$ cat config.mk
export PLATFORM = asap7
export DESIGN_NAME = enemy_collision
export DESIGN_NICKNAME = d
export VERILOG_FILES = /design/src/rtl/enemy_collision.sv
export SDC_FILE = /design/constraint.sdc
export NUM_CORES = 1
export LEC_CHECK = 0
export CAP_MARGIN = 15
export CORE_ASPECT_RATIO = 1.4
export CORE_MARGIN = 3
export CORE_UTILIZATION = 64
export CORNER = BC
export DETAILED_ROUTE_END_ITERATION = 10
export DONT_BUFFER_PORTS = 1
export HOLD_SLACK_MARGIN = 15.0
export PLACE_DENSITY = 0.9
export SYNTH_ARGS = -nofsm -noshare
export SYNTH_HDL_FRONTEND = slang
export SYNTH_SLANG_ARGS = --single-unit
$ cat constraint.sdc
# times in ps, capacitances in fF
create_clock -name clk -period 577 [get_ports clk]
set_input_delay 173.1 -clock clk [delete_from_list [all_inputs] [get_ports clk]]
set_output_delay 173.1 -clock clk [all_outputs]
set_load 1 [all_outputs]
$ cat src/rtl/enemy_collision.sv
// enemy_collision: per-frame player/enemy overlap scanner.
// On each frame tick the enemy slots are scanned in index order against the
// latched player position. The first active, overlapping slot found while the
// player is not invulnerable produces one hit: HP drops, the slot is asked to
// despawn and an invulnerability window of INVULN_FRAMES frames starts.
module enemy_collision #(
    parameter int NUM_ENEMY     = 4,
    parameter int HIT_DX        = 20,
    parameter int HIT_DY        = 20,
    parameter int MAX_HP        = 5,
    parameter int INVULN_FRAMES = 60
) (
    input  logic                   clk,
    input  logic                   rst,
    input  logic                   frameTick,
    input  logic [9:0]             playerX,
    input  logic [8:0]             playerY,
    input  logic [NUM_ENEMY-1:0]   enemyActive,
    input  logic [10*NUM_ENEMY-1:0] enemyXBus,
    input  logic [9*NUM_ENEMY-1:0] enemyYBus,
    output logic [3:0]             hp,
    output logic                   hitPulse,
    output logic                   killValid,
    output logic [3:0]             killUid,
    output logic                   invulnerable,
    output logic                   gameOver,
    output logic                   busy
);

    localparam logic [10:0] HIT_DX_W   = 11'(HIT_DX);
    localparam logic [9:0]  HIT_DY_W   = 10'(HIT_DY);
    localparam logic [3:0]  MAX_HP_W   = 4'(MAX_HP);
    localparam logic [7:0]  INVULN_W   = 8'(INVULN_FRAMES);
    localparam logic [3:0]  LAST_IDX_W = 4'(NUM_ENEMY - 1);

    typedef enum logic [1:0] {
        S_IDLE = 2'd0,
        S_SCAN = 2'd1,
        S_HIT  = 2'd2
    } state_t;

    state_t      state_q, state_d;
    logic [3:0]  idx_q, idx_d;
    logic [9:0]  px_q, px_d;
    logic [8:0]  py_q, py_d;
    logic [3:0]  hp_q, hp_d;
    logic        hit_pulse_q, hit_pulse_d;
    logic        kill_valid_q, kill_valid_d;
    logic [3:0]  kill_uid_q, kill_uid_d;
    logic [7:0]  cnt_q, cnt_d;
    logic        invuln_q, invuln_d;
    logic        game_over_q, game_over_d;
    logic        busy_q, busy_d;

    logic        sel_active_s;
    logic [9:0]  sel_x_s;
    logic [8:0]  sel_y_s;
    logic [10:0] dx_s;
    logic [9:0]  dy_s;
    logic        overlap_s;
    logic        invuln_now_s;

    // Select the slot currently being scanned and compute its overlap with the latched player box.
    always_comb begin
        sel_active_s = 1'b0;
        sel_x_s      = 10'd0;
        sel_y_s      = 9'd0;
        for (int i = 0; i < NUM_ENEMY; i++) begin
            sel_active_s = sel_active_s | (enemyActive[i] & (idx_q == 4'(i)));
            sel_x_s      = sel_x_s | (enemyXBus[10*i +: 10] & {10{idx_q == 4'(i)}});
            sel_y_s      = sel_y_s | (enemyYBus[9*i +: 9] & {9{idx_q == 4'(i)}});
        end
        dx_s = (sel_x_s >= px_q) ? ({1'b0, sel_x_s} - {1'b0, px_q})
                                 : ({1'b0, px_q} - {1'b0, sel_x_s});
        dy_s = (sel_y_s >= py_q) ? ({1'b0, sel_y_s} - {1'b0, py_q})
                                 : ({1'b0, py_q} - {1'b0, sel_y_s});
        overlap_s    = sel_active_s & (dx_s < HIT_DX_W) & (dy_s < HIT_DY_W);
        invuln_now_s = (cnt_q != 8'd0);
    end

    // Next-state logic for the scan FSM, HP, invulnerability counter and all registered outputs.
    always_comb begin
        state_d      = state_q;
        idx_d        = idx_q;
        px_d         = px_q;
        py_d         = py_q;
        hp_d         = hp_q;
        hit_pulse_d  = 1'b0;
        kill_valid_d = 1'b0;
        kill_uid_d   = kill_uid_q;
        game_over_d  = game_over_q;
        // Frame ticks age the window in every state, including dropped ticks while busy.
        if (frameTick && invuln_now_s) begin
            cnt_d = cnt_q - 8'd1;
        end else begin
            cnt_d = cnt_q;
        end

        case (state_q)
            S_IDLE: begin
                if (frameTick && !game_over_q) begin
                    px_d    = playerX;
                    py_d    = playerY;
                    idx_d   = 4'd0;
                    state_d = S_SCAN;
                end else begin
                    state_d = S_IDLE;
                end
            end
            S_SCAN: begin
                if (overlap_s && !invuln_now_s) begin
                    // idx holds so it still names the colliding slot.
                    state_d      = S_HIT;
                    hit_pulse_d  = 1'b1;
                    kill_valid_d = 1'b1;
                    kill_uid_d   = idx_q;
                end else if (idx_q == LAST_IDX_W) begin
                    state_d = S_IDLE;
                end else begin
                    idx_d = idx_q + 4'd1;
                end
            end
            S_HIT: begin
                // The fresh window load takes priority over a same-cycle decrement.
                cnt_d = INVULN_W;
                if (hp_q != 4'd0) begin
                    hp_d = hp_q - 4'd1;
                end else begin
                    hp_d = hp_q;
                end
                if (hp_q == 4'd1) begin
                    game_over_d = 1'b1;
                end else begin
                    game_over_d = game_over_q;
                end
                state_d = S_IDLE;
            end
            default: begin
                state_d = S_IDLE;
            end
        endcase

        busy_d   = (state_d != S_IDLE);
        invuln_d = (cnt_d != 8'd0);
    end

    // State and output registers with synchronous reset.
    always_ff @(posedge clk) begin
        if (rst) begin
            state_q      <= S_IDLE;
            idx_q        <= 4'd0;
            px_q         <= 10'd0;
            py_q         <= 9'd0;
            hp_q         <= MAX_HP_W;
            hit_pulse_q  <= 1'b0;
            kill_valid_q <= 1'b0;
            kill_uid_q   <= 4'd0;
            cnt_q        <= 8'd0;
            invuln_q     <= 1'b0;
            game_over_q  <= 1'b0;
            busy_q       <= 1'b0;
        end else begin
            state_q      <= state_d;
            idx_q        <= idx_d;
            px_q         <= px_d;
            py_q         <= py_d;
            hp_q         <= hp_d;
            hit_pulse_q  <= hit_pulse_d;
            kill_valid_q <= kill_valid_d;
            kill_uid_q   <= kill_uid_d;
            cnt_q        <= cnt_d;
            invuln_q     <= invuln_d;
            game_over_q  <= game_over_d;
            busy_q       <= busy_d;
        end
    end

    assign hp           = hp_q;
    assign hitPulse     = hit_pulse_q;
    assign killValid    = kill_valid_q;
    assign killUid      = kill_uid_q;
    assign invulnerable = invuln_q;
    assign gameOver     = game_over_q;
    assign busy         = busy_q;

endmodule
==> impl_metrics.toml, run 1 <==
[status]
status = "completed"

[timing]
final_hold_viol_count = 0
grt_setup_unrepaired = "no"
worstMarginPinSlew_ps = 142
fin_tns_setup_ps = 0
relSlewSlack_pct = 55.6
period_minus_slack_ps = 464
max_freq_mhz = 2160
setup_viol = 0
fin_skew_ps = 3.08
drv_slew = 0
fin_crit_sh_pct = 80.4

[layout]
postLayoutCoreUtil_pct = 66.9
area_growth_pct = 1.57
multiInputGateArea_um2 = 47.4
drive_above_1_share_pct = 40.3
diodes = 0
fillers = 497
regArea_um2 = 13.1
nets = 612

[drt]
drtIter0Drc = 106
wl_per_cell_um = 2.92
vias_per_cell = 8.61
drt_pass1_iterations = 4
vias = 5141
ant_nets = 0
wirelength_um = 1740
drc = 0

[logic_synthesis]
netlist_top_cells_area = "DFFHQNx1 (20%), AND2x2 (7.3%), AO21x1 (6.7%), OA211x2 (5.4%), XNOR2x2 (4.2%)"
synthCells = 527
synth_fp_nets = 629
synth_ff_type = "DFFHQNx1"
synth.top_cells.by_count = "AND2x2 (54), AO21x1 (50), DFFHQNx1 (45)"
ys_ff_latch = 45
ys_warn_count = 1
synth-async-reset-ratio_pct = 0
synth_top_cell_area_share_pct = 20.2
synth_most_common_cell = "AND2x2"
ys_seq_area_share_pct = 20.2
ys_types = 50
syn_area_um2 = 64.8
synth_area_leader_cell = "DFFHQNx1"
synth_area_per_cell_um2 = 0.123

[placed_design]
dp_hpwl_um = 1440
io_buffers = 0
place.gp.congestion = 0.569

[clocking]
cts-root-buf = "BUFx4"
clock_sinks = 45
clock_path_buffers = 2
path_clk_slew_ps = 21
ctsHtreeMaxLevel = 2
cts_made_buffers = 5
cts_setup_buffers = 0
clkLatencyLatePin_ps = 45
postCtsHoldBufs = 0
cts_tree = "done"
ctsResizeCount = 0

[setup_path]
slowest_delay_ps = 56
crit_slowest_cell = "AND4x1"
critPathTopFamily = "simple AND/OR/NAND/NOR gates"
crit_chain = "BUFx3 > AND4x1 > BUFx3 > AND3x1 > AOI21x1 > OA221x2 > AND2x2 > AO21x1 > AO21x1 > OA211x2 > OR3x1 > AND5x2 > AND5x1 > OR4x1 > AOI21x1"
worst_setup_path_end_kind = "flip-flop"
setup.worst_path.start_class = "flip-flop"
worstPathRequired_ps = 615
critPathKind = "reg -> reg"
worst_ep_arrival_time_ps = 501
cp_max_fo = 25
crit_buf_inv = 2

[floorplan]
die_width_um = 14.5
start_util_pct = 65.8
die_h_um = 17.9
fp.coreArea_um2 = 98.4
row_count = 43
die_area_um2 = 260
ioPinCount = 115

[power_and_ir_drop]
p_clk_share_pct = 13.2
p_switching_w = 0.000196
p_int_w = 0.000319
seqPwrFrac_pct = 30.8
irDropWorstVdd_mv = 3.34
power.total_w = 0.000515
power_frac_comb_pct = 56.0
p_leak_nw = 42.3
power_density_mw_per_mm2 = 7820
swShare_pct = 38.0

[global_route]
grt_pass1_vias = 4948
track_usage_pct = 7.86
grt_pass1_wl_um = 2600
grt_max_degree = 33
overflow = 0

[run]
maxCapViolations = 0

[min_path]
hold_path_class = "reg -> reg"
through the flow:
stage	instance area, um2	hold WS (ps)	setup WS, ps	instances
floorplan	64.8	33.2	91.6	527
global placement	65.1	34.1	78.2	589
detailed placement	65.1	35.0	74.4	589
CTS	65.8	35.1	120	597
global route	65.8	36.8	99.1	597
finish	65.8	35.5	113	597
state kept, by name, summed over array words and instances (netlist names), 2 cells and up:
name and cells:
px_q 10, cnt_q 8, state_q 2, hp 4, killUid 4, py_q 9, idx_q 4
metal layers:
layer	GRT usage [%]	wire length [um]	part of all wire, %	vias up
M5	4.70	176	10	4
M1	-	-	-	1914
M2	13.7	475	27	2669
M6	0	0	0	0
M4	4.50	272	16	111
M3	15.7	818	47	443
M7	0	0	0	-
layout make-up:
type / count / area share (%)
Multi-Input combinational cell: 415 / 72.0
Sequential cell: 45 / 19.9
Tap cell: 86 / 3.81
Inverter: 39 / 2.61
Clock buffer: 6 / 0.886
Timing Repair Buffer: 4 / 0.532
Clock inverter: 2 / 0.266
kinds of logic (layout without fill, tap and decap cells):
logic type | count (synthesis) | count (layout) | share of synthesized area (%)
AO/OA/AOI/OAI | 196 | 196 | 37.2
XOR/XNOR | 29 | 29 | 7.27
buffers and inverters | 67 | 51 | 6.66
adder cells (fa/ha/maj) | 12 | 12 | 2.43
flip-flops | 45 | 45 | 20.2
AND/OR/NAND/NOR | 178 | 178 | 26.2
worst paths after layout:
check | startpoint | end | slack, ps | cells after the start
max | idx_q[1] | idx_q[1] | 113 | 15
min | hp[3] | hp[3] | 36 | 1
max reg2reg | idx_q[1] | idx_q[1] | 113 | 15
min reg2reg | hp[3] | hp[3] | 36 | 1
worst reg2reg max path: cells and delay by family, from the launching register on:
| family | cells | stage delay (ps) |
|---|---|---|
| compound gates | 6 | 141 |
| flops | 1 | 44 |
| simple gates | 7 | 207 |
| buf+inv | 2 | 65 |
placed cells by master, fill, tap and decap left out, types with 2 or more instances in the layout:
cell type  netlist  routed
AND2x2          54      54
AND2x4           3       3
AND3x1          20      20
AND4x1           7       7
AND5x1           3       3
AND5x2           2       2
AO211x2          2       2
AO21x1          50      50
AO221x1         11      11
AO222x2         13      13
AO22x1           6       6
AO31x2           2       2
AO32x1           8       8
AOI211x1         3       3
AOI21x1         18      18
AOI221x1         7       7
AOI22x1          2       2
BUFx3            9       4
BUFx4            0       5
DFFHQNx1        45      45
INVx1           38      38
MAJx2           12      12
NAND2x1         31      31
NOR2x1          10      10
NOR2x2           3       3
OA211x2         30      30
OA21x2          20      20
OA22x2           2       2
OA31x2           3       3
OAI21x1         15      15
OR2x2           16      16
OR3x1           16      16
OR4x1            7       7
XNOR2x1          4       4
XNOR2x2         17      17
XOR2x2           8       8
power by group through the flow:
stage	logic [W]	registers [W]	clock network [W]
floorplan	0.000271	0.000159	0
global placement	0.000281	0.000163	0
detailed placement	0.000285	0.000163	0
CTS	0.000286	0.000159	0.0000687
global route	0.000298	0.000160	0.0000716
finish	0.000288	0.000159	0.0000680
Power figures use the tool's default switching activity.
==> run 2, diff against run 1 <==
--- a/config.mk
+++ b/config.mk
@@ -8,12 +8,12 @@
 export CAP_MARGIN = 15
 export CORE_ASPECT_RATIO = 1.4
 export CORE_MARGIN = 3
-export CORE_UTILIZATION = 64
+export CORE_UTILIZATION = 58
 export CORNER = BC
 export DETAILED_ROUTE_END_ITERATION = 10
 export DONT_BUFFER_PORTS = 1
 export HOLD_SLACK_MARGIN = 15.0
-export PLACE_DENSITY = 0.9
+export PLACE_DENSITY = 0.87
 export SYNTH_ARGS = -nofsm -noshare
 export SYNTH_HDL_FRONTEND = slang
 export SYNTH_SLANG_ARGS = --single-unit
==> constraint.sdc (replaced) <==
# times in ps, capacitances in fF
create_clock -name clk -period 370 [get_ports clk]
set_input_delay 111 -clock clk [delete_from_list [all_inputs] [get_ports clk]]
set_output_delay 111 -clock clk [all_outputs]
set_load 1 [all_outputs]
==> run 2 against run 1 <==
The run now ends with setup timing unresolved. Global-route usage hardly changed. Die area rose by 6.4%. Power grew 87%. Critical path depth is the same. Maximum frequency increased by 21%. Clock power rose to 2.6 times the previous value. Critical path type unchanged.
==> impl_metrics.toml, run 2 (synthesis gave the netlist of run 1 again) <==
[status]
status = "finished with violations"
failed_checks = "setup timing"

[global_route]
grtUsagem3_pct = 17.1
overflow = 0
grt_pass1_wl_um = 2810
grt_max_degree = 31
grt_pass1_vias = 5401
track_usage_pct = 7.87
grt.busiest_layer = "M3"
use_m4_pct = 4.74
grt_util_m2_pct = 11.9

[layout]
fillers = 492
nets = 709
area_growth_pct = 17.6
fin_area_um2 = 76.2
largest-register = "px_q"
drive_above_1_share_pct = 50.8
largest_reg_flops = 10
diodes = 0
final_cell_mix = "BUFx3 (88), AND2x2 (52), AO21x1 (49)"
top_regs = "px_q x10, py_q x9, cnt_q x8"
postLayoutCoreUtil_pct = 70.8
stdcell_count = 698
layout_commonest_cell = "BUFx3"

[drt]
ant_nets = 0
vias_per_cell = 8.24
drt_pass1_iterations = 4
wirelength_um = 1900
drtIter0Drc = 170
wl_per_cell_um = 2.73
drc = 0
vias = 5751

[timing]
grt_setup_unrepaired = "yes"
drv_slew = 0
max_freq_mhz = 2610
period_minus_slack_ps = 383
fin_crit_sh_pct = 103
setup_viol = 8
finalWorstSetupSlack_ps = -12.8
final_hold_viol_count = 0
worstMarginPinSlew_ps = 139
fin_skew_ps = 2.92
relSlewSlack_pct = 56.4

[setup_path]
critPathKind = "reg -> reg"
ff2ff_setup_slack_ps = -13
cp_max_fo = 8
setup.worst_path.start_class = "flip-flop"
worstPathRequired_ps = 413
worst_ep_arrival_time_ps = 426
worst_setup_path_end_kind = "flip-flop"

[clocking]
cts_tree = "done"
cts-root-buf = "BUFx4"
clock_sinks = 45
clkLatencyLatePin_ps = 45
postCtsHoldBufs = 0
cts_made_buffers = 5
clock_path_buffers = 2
path_clk_slew_ps = 22
ctsHtreeMaxLevel = 2

[power_and_ir_drop]
power_frac_comb_pct = 55.9
power.total_w = 0.000962
seqPwrFrac_pct = 25.8
p_switching_w = 0.000329
swShare_pct = 34.2
p_clk_share_pct = 18.3
p_leak_nw = 52.5
power_density_mw_per_mm2 = 12600
p_int_w = 0.000633
irDropWorstVdd_mv = 4.30

[placed_design]
dp_hpwl_um = 1580
post-place-ws_ps = -51.9
place.gp.congestion = 0.611
io_buffers = 0
placed_cells = 684
placed_cell_area_um2 = 74.0

[floorplan]
die_area_um2 = 276
fp.coreArea_um2 = 108
ioPinCount = 115
die_width_um = 14.9
start_util_pct = 60.2
row_count = 45
die_h_um = 18.5

[run]
maxCapViolations = 0

[min_path]
hold_path_class = "reg -> reg"
[run 2: cell count changes in the layout (fill, tap and decap cells not counted), sizes merged]
cell,previous run,this run
BUF,10,109
INV,41,39
[run 2: cell type report]
cell class                 count  area (um2)  share of cell area (%)
clock buffer                   8        1.46                    1.91
inverter                      39        1.72                    2.26
multi-input combinational    415        47.7                    62.6
sequential                    45        13.1                    17.2
tap                           90        2.62                    3.44
timing repair buffer         101        9.54                    12.5
[run 2: through the flow]
stage | hold WS, ps | setup TNS (ps)
after floorplan | 33.2 | -417
after global placement | 34.3 | -398
after detailed placement | 34.8 | -434
after CTS | 34.9 | -46.0
after global routing | 36.0 | -134
final | 35.1 | -69.8
[run 2: worst max-delay path, cell delays in order, from the launching register on]
cell      delay, ps
DFFHQNx1         48
NAND2x1          18
NOR2x1           17
BUFx3            23
AO222x2          35
XOR2x2           27
BUFx3            13
OA211x2          19
AO21x1           21
AO211x2          22
OA21x2           16
XNOR2x2          22
AND4x1           23
AND5x2           38
NAND2x1           8
OA211x2          25
[run 2: timing repair]
action	in CTS	in global routing
setup endpoints to repair	9	10
setup buffers	3	3
pin swaps	10	14
gates resized for setup	7	2
[run 2: power groups by stage]
| stage | Sequential (W) | Clock (W) | Combinational, W |
|---|---|---|---|
| finish | 0.000248 | 0.000176 | 0.000538 |
| detailed placement | 0.000255 | 0 | 0.000523 |
| floorplan | 0.000249 | 0 | 0.000425 |
| CTS | 0.000248 | 0.000177 | 0.000530 |
| global route | 0.000250 | 0.000182 | 0.000553 |
| global placement | 0.000254 | 0 | 0.000515 |
[run 2: final timing paths]
kind,from,end,cells past startpoint
min,hp[3],hp[3],1
min reg2reg,hp[3],hp[3],1
max,idx_q[3],killUid[0],15
max reg2reg,idx_q[3],killUid[0],15
[run 2: layer usage]
layer / wire [um] / vias up
M7: 0 / -
M1: - / 2110
M5: 185 / 0
M2: 470 / 3023
M4: 294 / 114
M3: 952 / 504
M6: 0 / 0
==> run 3, diff against run 2 <==
--- a/config.mk
+++ b/config.mk
@@ -5,7 +5,6 @@
 export SDC_FILE = /design/constraint.sdc
 export NUM_CORES = 1
 export LEC_CHECK = 0
-export CAP_MARGIN = 15
 export CORE_ASPECT_RATIO = 1.4
 export CORE_MARGIN = 3
 export CORE_UTILIZATION = 58
@@ -13,7 +12,7 @@
 export DETAILED_ROUTE_END_ITERATION = 10
 export DONT_BUFFER_PORTS = 1
 export HOLD_SLACK_MARGIN = 15.0
-export PLACE_DENSITY = 0.87
+export PLACE_DENSITY = 0.79
 export SYNTH_ARGS = -nofsm -noshare
 export SYNTH_HDL_FRONTEND = slang
 export SYNTH_SLANG_ARGS = --single-unit
==> run 3 against run 2 <==
The run still ends with setup timing unresolved. Die area stayed put. Clock skew increased by 0.24 ps. Sequential share of layout area grew 0.23 points. Register-to-register slack worse by 6 ps. Clock-buffer cell count fell by 2.
==> impl_metrics.toml, run 3 (synthesis gave the netlist of run 1 again) <==
[status]
status = "finished with violations"
failed_checks = "setup timing"

[setup_path]
crit_buf_inv = 2
worstPathRequired_ps = 408
slowest_delay_ps = 52
rr_startpoint = "idx_q[1]"
crit_slowest_cell = "DFFHQNx2"
worst_ep_arrival_time_ps = 428
worst_setup_path_end_kind = "flip-flop"
critPathTopFamily = "compound AO/OA/AOI/OAI gates"
crit_chain = "BUFx6f > AND2x2 > AO21x1 > AO222x2 > BUFx3 > MAJx2 > AO21x1 > OA31x2 > OR4x1 > OA211x2 > AO32x1 > AND5x2 > OR3x1 > AOI21x1"
cp_max_fo = 15
startpoint = "idx_q[1]"
setup.worst_path.start_class = "flip-flop"
crit_top_cell = "AO21x1"
critPathKind = "reg -> reg"

[drt]
vias_per_cell = 7.95
drtIter0Drc = 160
wirelength_um = 1830
dr_wl_m3_um = 891
m2_length_um = 483
drt_pass1_iterations = 4
vias = 5539
wl_per_cell_um = 2.62
ant_nets = 0
m4_length_um = 274
drc = 0

[clocking]
clkLatencyLatePin_ps = 44
ctsHtreeMaxLevel = 2
path_clk_slew_ps = 23
clock_path_buffers = 2
cts_tree = "done"
cts-root-buf = "BUFx4"
clock_sinks = 45
postCtsHoldBufs = 0
cts_made_buffers = 5

[global_route]
use_m4_pct = 4.25
grt.busiest_layer = "M3"
overflow = 0
grt_max_degree = 31
grt_util_m2_pct = 12.6
grt_pass1_wl_um = 2760
track_usage_pct = 7.72
grt_pass1_vias = 5405
grtUsagem3_pct = 16.4

[layout]
drive_above_1_share_pct = 50.7
postLayoutCoreUtil_pct = 69.9
final_cell_mix = "BUFx3 (92), AND2x2 (51), AO21x1 (49)"
top_regs = "px_q x10, py_q x9, cnt_q x8"
nets = 708
fin_area_um2 = 75.2
largest-register = "px_q"
fillers = 592
area_growth_pct = 16.0
largest_reg_flops = 10
regArea_um2 = 13.1
diodes = 0
layout_commonest_cell = "BUFx3"
multiInputGateArea_um2 = 47.8

[placed_design]
place.gp.congestion = 0.576
dp_hpwl_um = 1550
io_buffers = 0
placed_cell_area_um2 = 73.8

[power_and_ir_drop]
irDropWorstVdd_mv = 4.13
power.total_w = 0.000885
p_switching_w = 0.000325
p_clk_share_pct = 12.4
power_density_mw_per_mm2 = 11800
p_int_w = 0.000560
p_leak_nw = 51.4
power_frac_comb_pct = 59.7
swShare_pct = 36.7
seqPwrFrac_pct = 27.9

[timing]
fin_crit_sh_pct = 105
max_freq_mhz = 2570
fin_skew_ps = 3.17
setup_viol = 10
worstMarginPinSlew_ps = 139
finalWorstSetupSlack_ps = -19.1
final_hold_viol_count = 0
grt_setup_unrepaired = "yes"
relSlewSlack_pct = 56.5
period_minus_slack_ps = 389
drv_slew = 0

[min_path]
hold_path_class = "reg -> reg"
worstHoldStart = "hp[3]"

[floorplan]
row_count = 45
start_util_pct = 60.2
ioPinCount = 115
die_area_um2 = 276
fp.coreArea_um2 = 108
die_h_um = 18.5
die_width_um = 14.9

[run]
maxCapViolations = 0
## run 3: power by group through the flow
stage / registers, W / logic [W] / clock network [W]
2_1_floorplan: 0.000249 / 0.000425 / 0
3_3_place_gp: 0.000254 / 0.000512 / 0
3_5_place_dp: 0.000254 / 0.000520 / 0
4_1_cts: 0.000247 / 0.000525 / 0.000109
5_1_grt: 0.000249 / 0.000546 / 0.000114
6_report: 0.000247 / 0.000529 / 0.000110
## run 3: routing by layer
metal,vias up,share of wire [%]
M1,2105,-
M2,2922,26
M3,411,49
M4,101,15
M5,0,9.8
M6,0,0
M7,-,0
## run 3: layout make-up
| cell class | instances | area share (%) |
|---|---|---|
| clock buffer | 6 | 0.775 |
| clock inverter | 2 | 0.233 |
| inverter | 39 | 2.29 |
| multi-input combinational | 415 | 63.5 |
| sequential | 45 | 17.5 |
| tap | 90 | 3.49 |
| timing repair buffer | 100 | 12.2 |
## run 3: metrics by stage
step           setup TNS [ps]  instances  hold slack [ps]  setup WS, ps
3_5_place_dp             -451        684             34.8         -52.9
2_1_floorplan            -417        527             33.2         -48.4
6_report                 -127        697             35.9         -19.1
3_3_place_gp             -405        684             34.4         -48.0
5_1_grt                  -194        697             36.6         -26.1
4_1_cts                 -79.3        697             35.3         -13.2
## run 3: path summary, 6_finish.rpt
kind | slack (ps) | depth (start not counted) | to
setup / recovery | -19 | 14 | idx_q[0]
hold / removal | 36 | 1 | hp[3]
setup reg to reg | -19 | 14 | idx_q[0]
hold reg to reg | 36 | 1 | hp[3]
## run 3: timing repair
action	CTS	global route
cloned	0	0
pin swaps	4	7
gates resized for setup	6	4
endpoints found under the setup margin	9	10
setup buffers	5	0
## run 3: worst reg2reg max path: cells and delay by family, from the launching register on
family,cells,stage delay (ps)
AO/OA/AOI/OAI,7,158
AND/OR/NAND/NOR,4,108
flip-flops,1,52
buffers and inverters,2,40
adder cells (fa/ha/maj),1,25
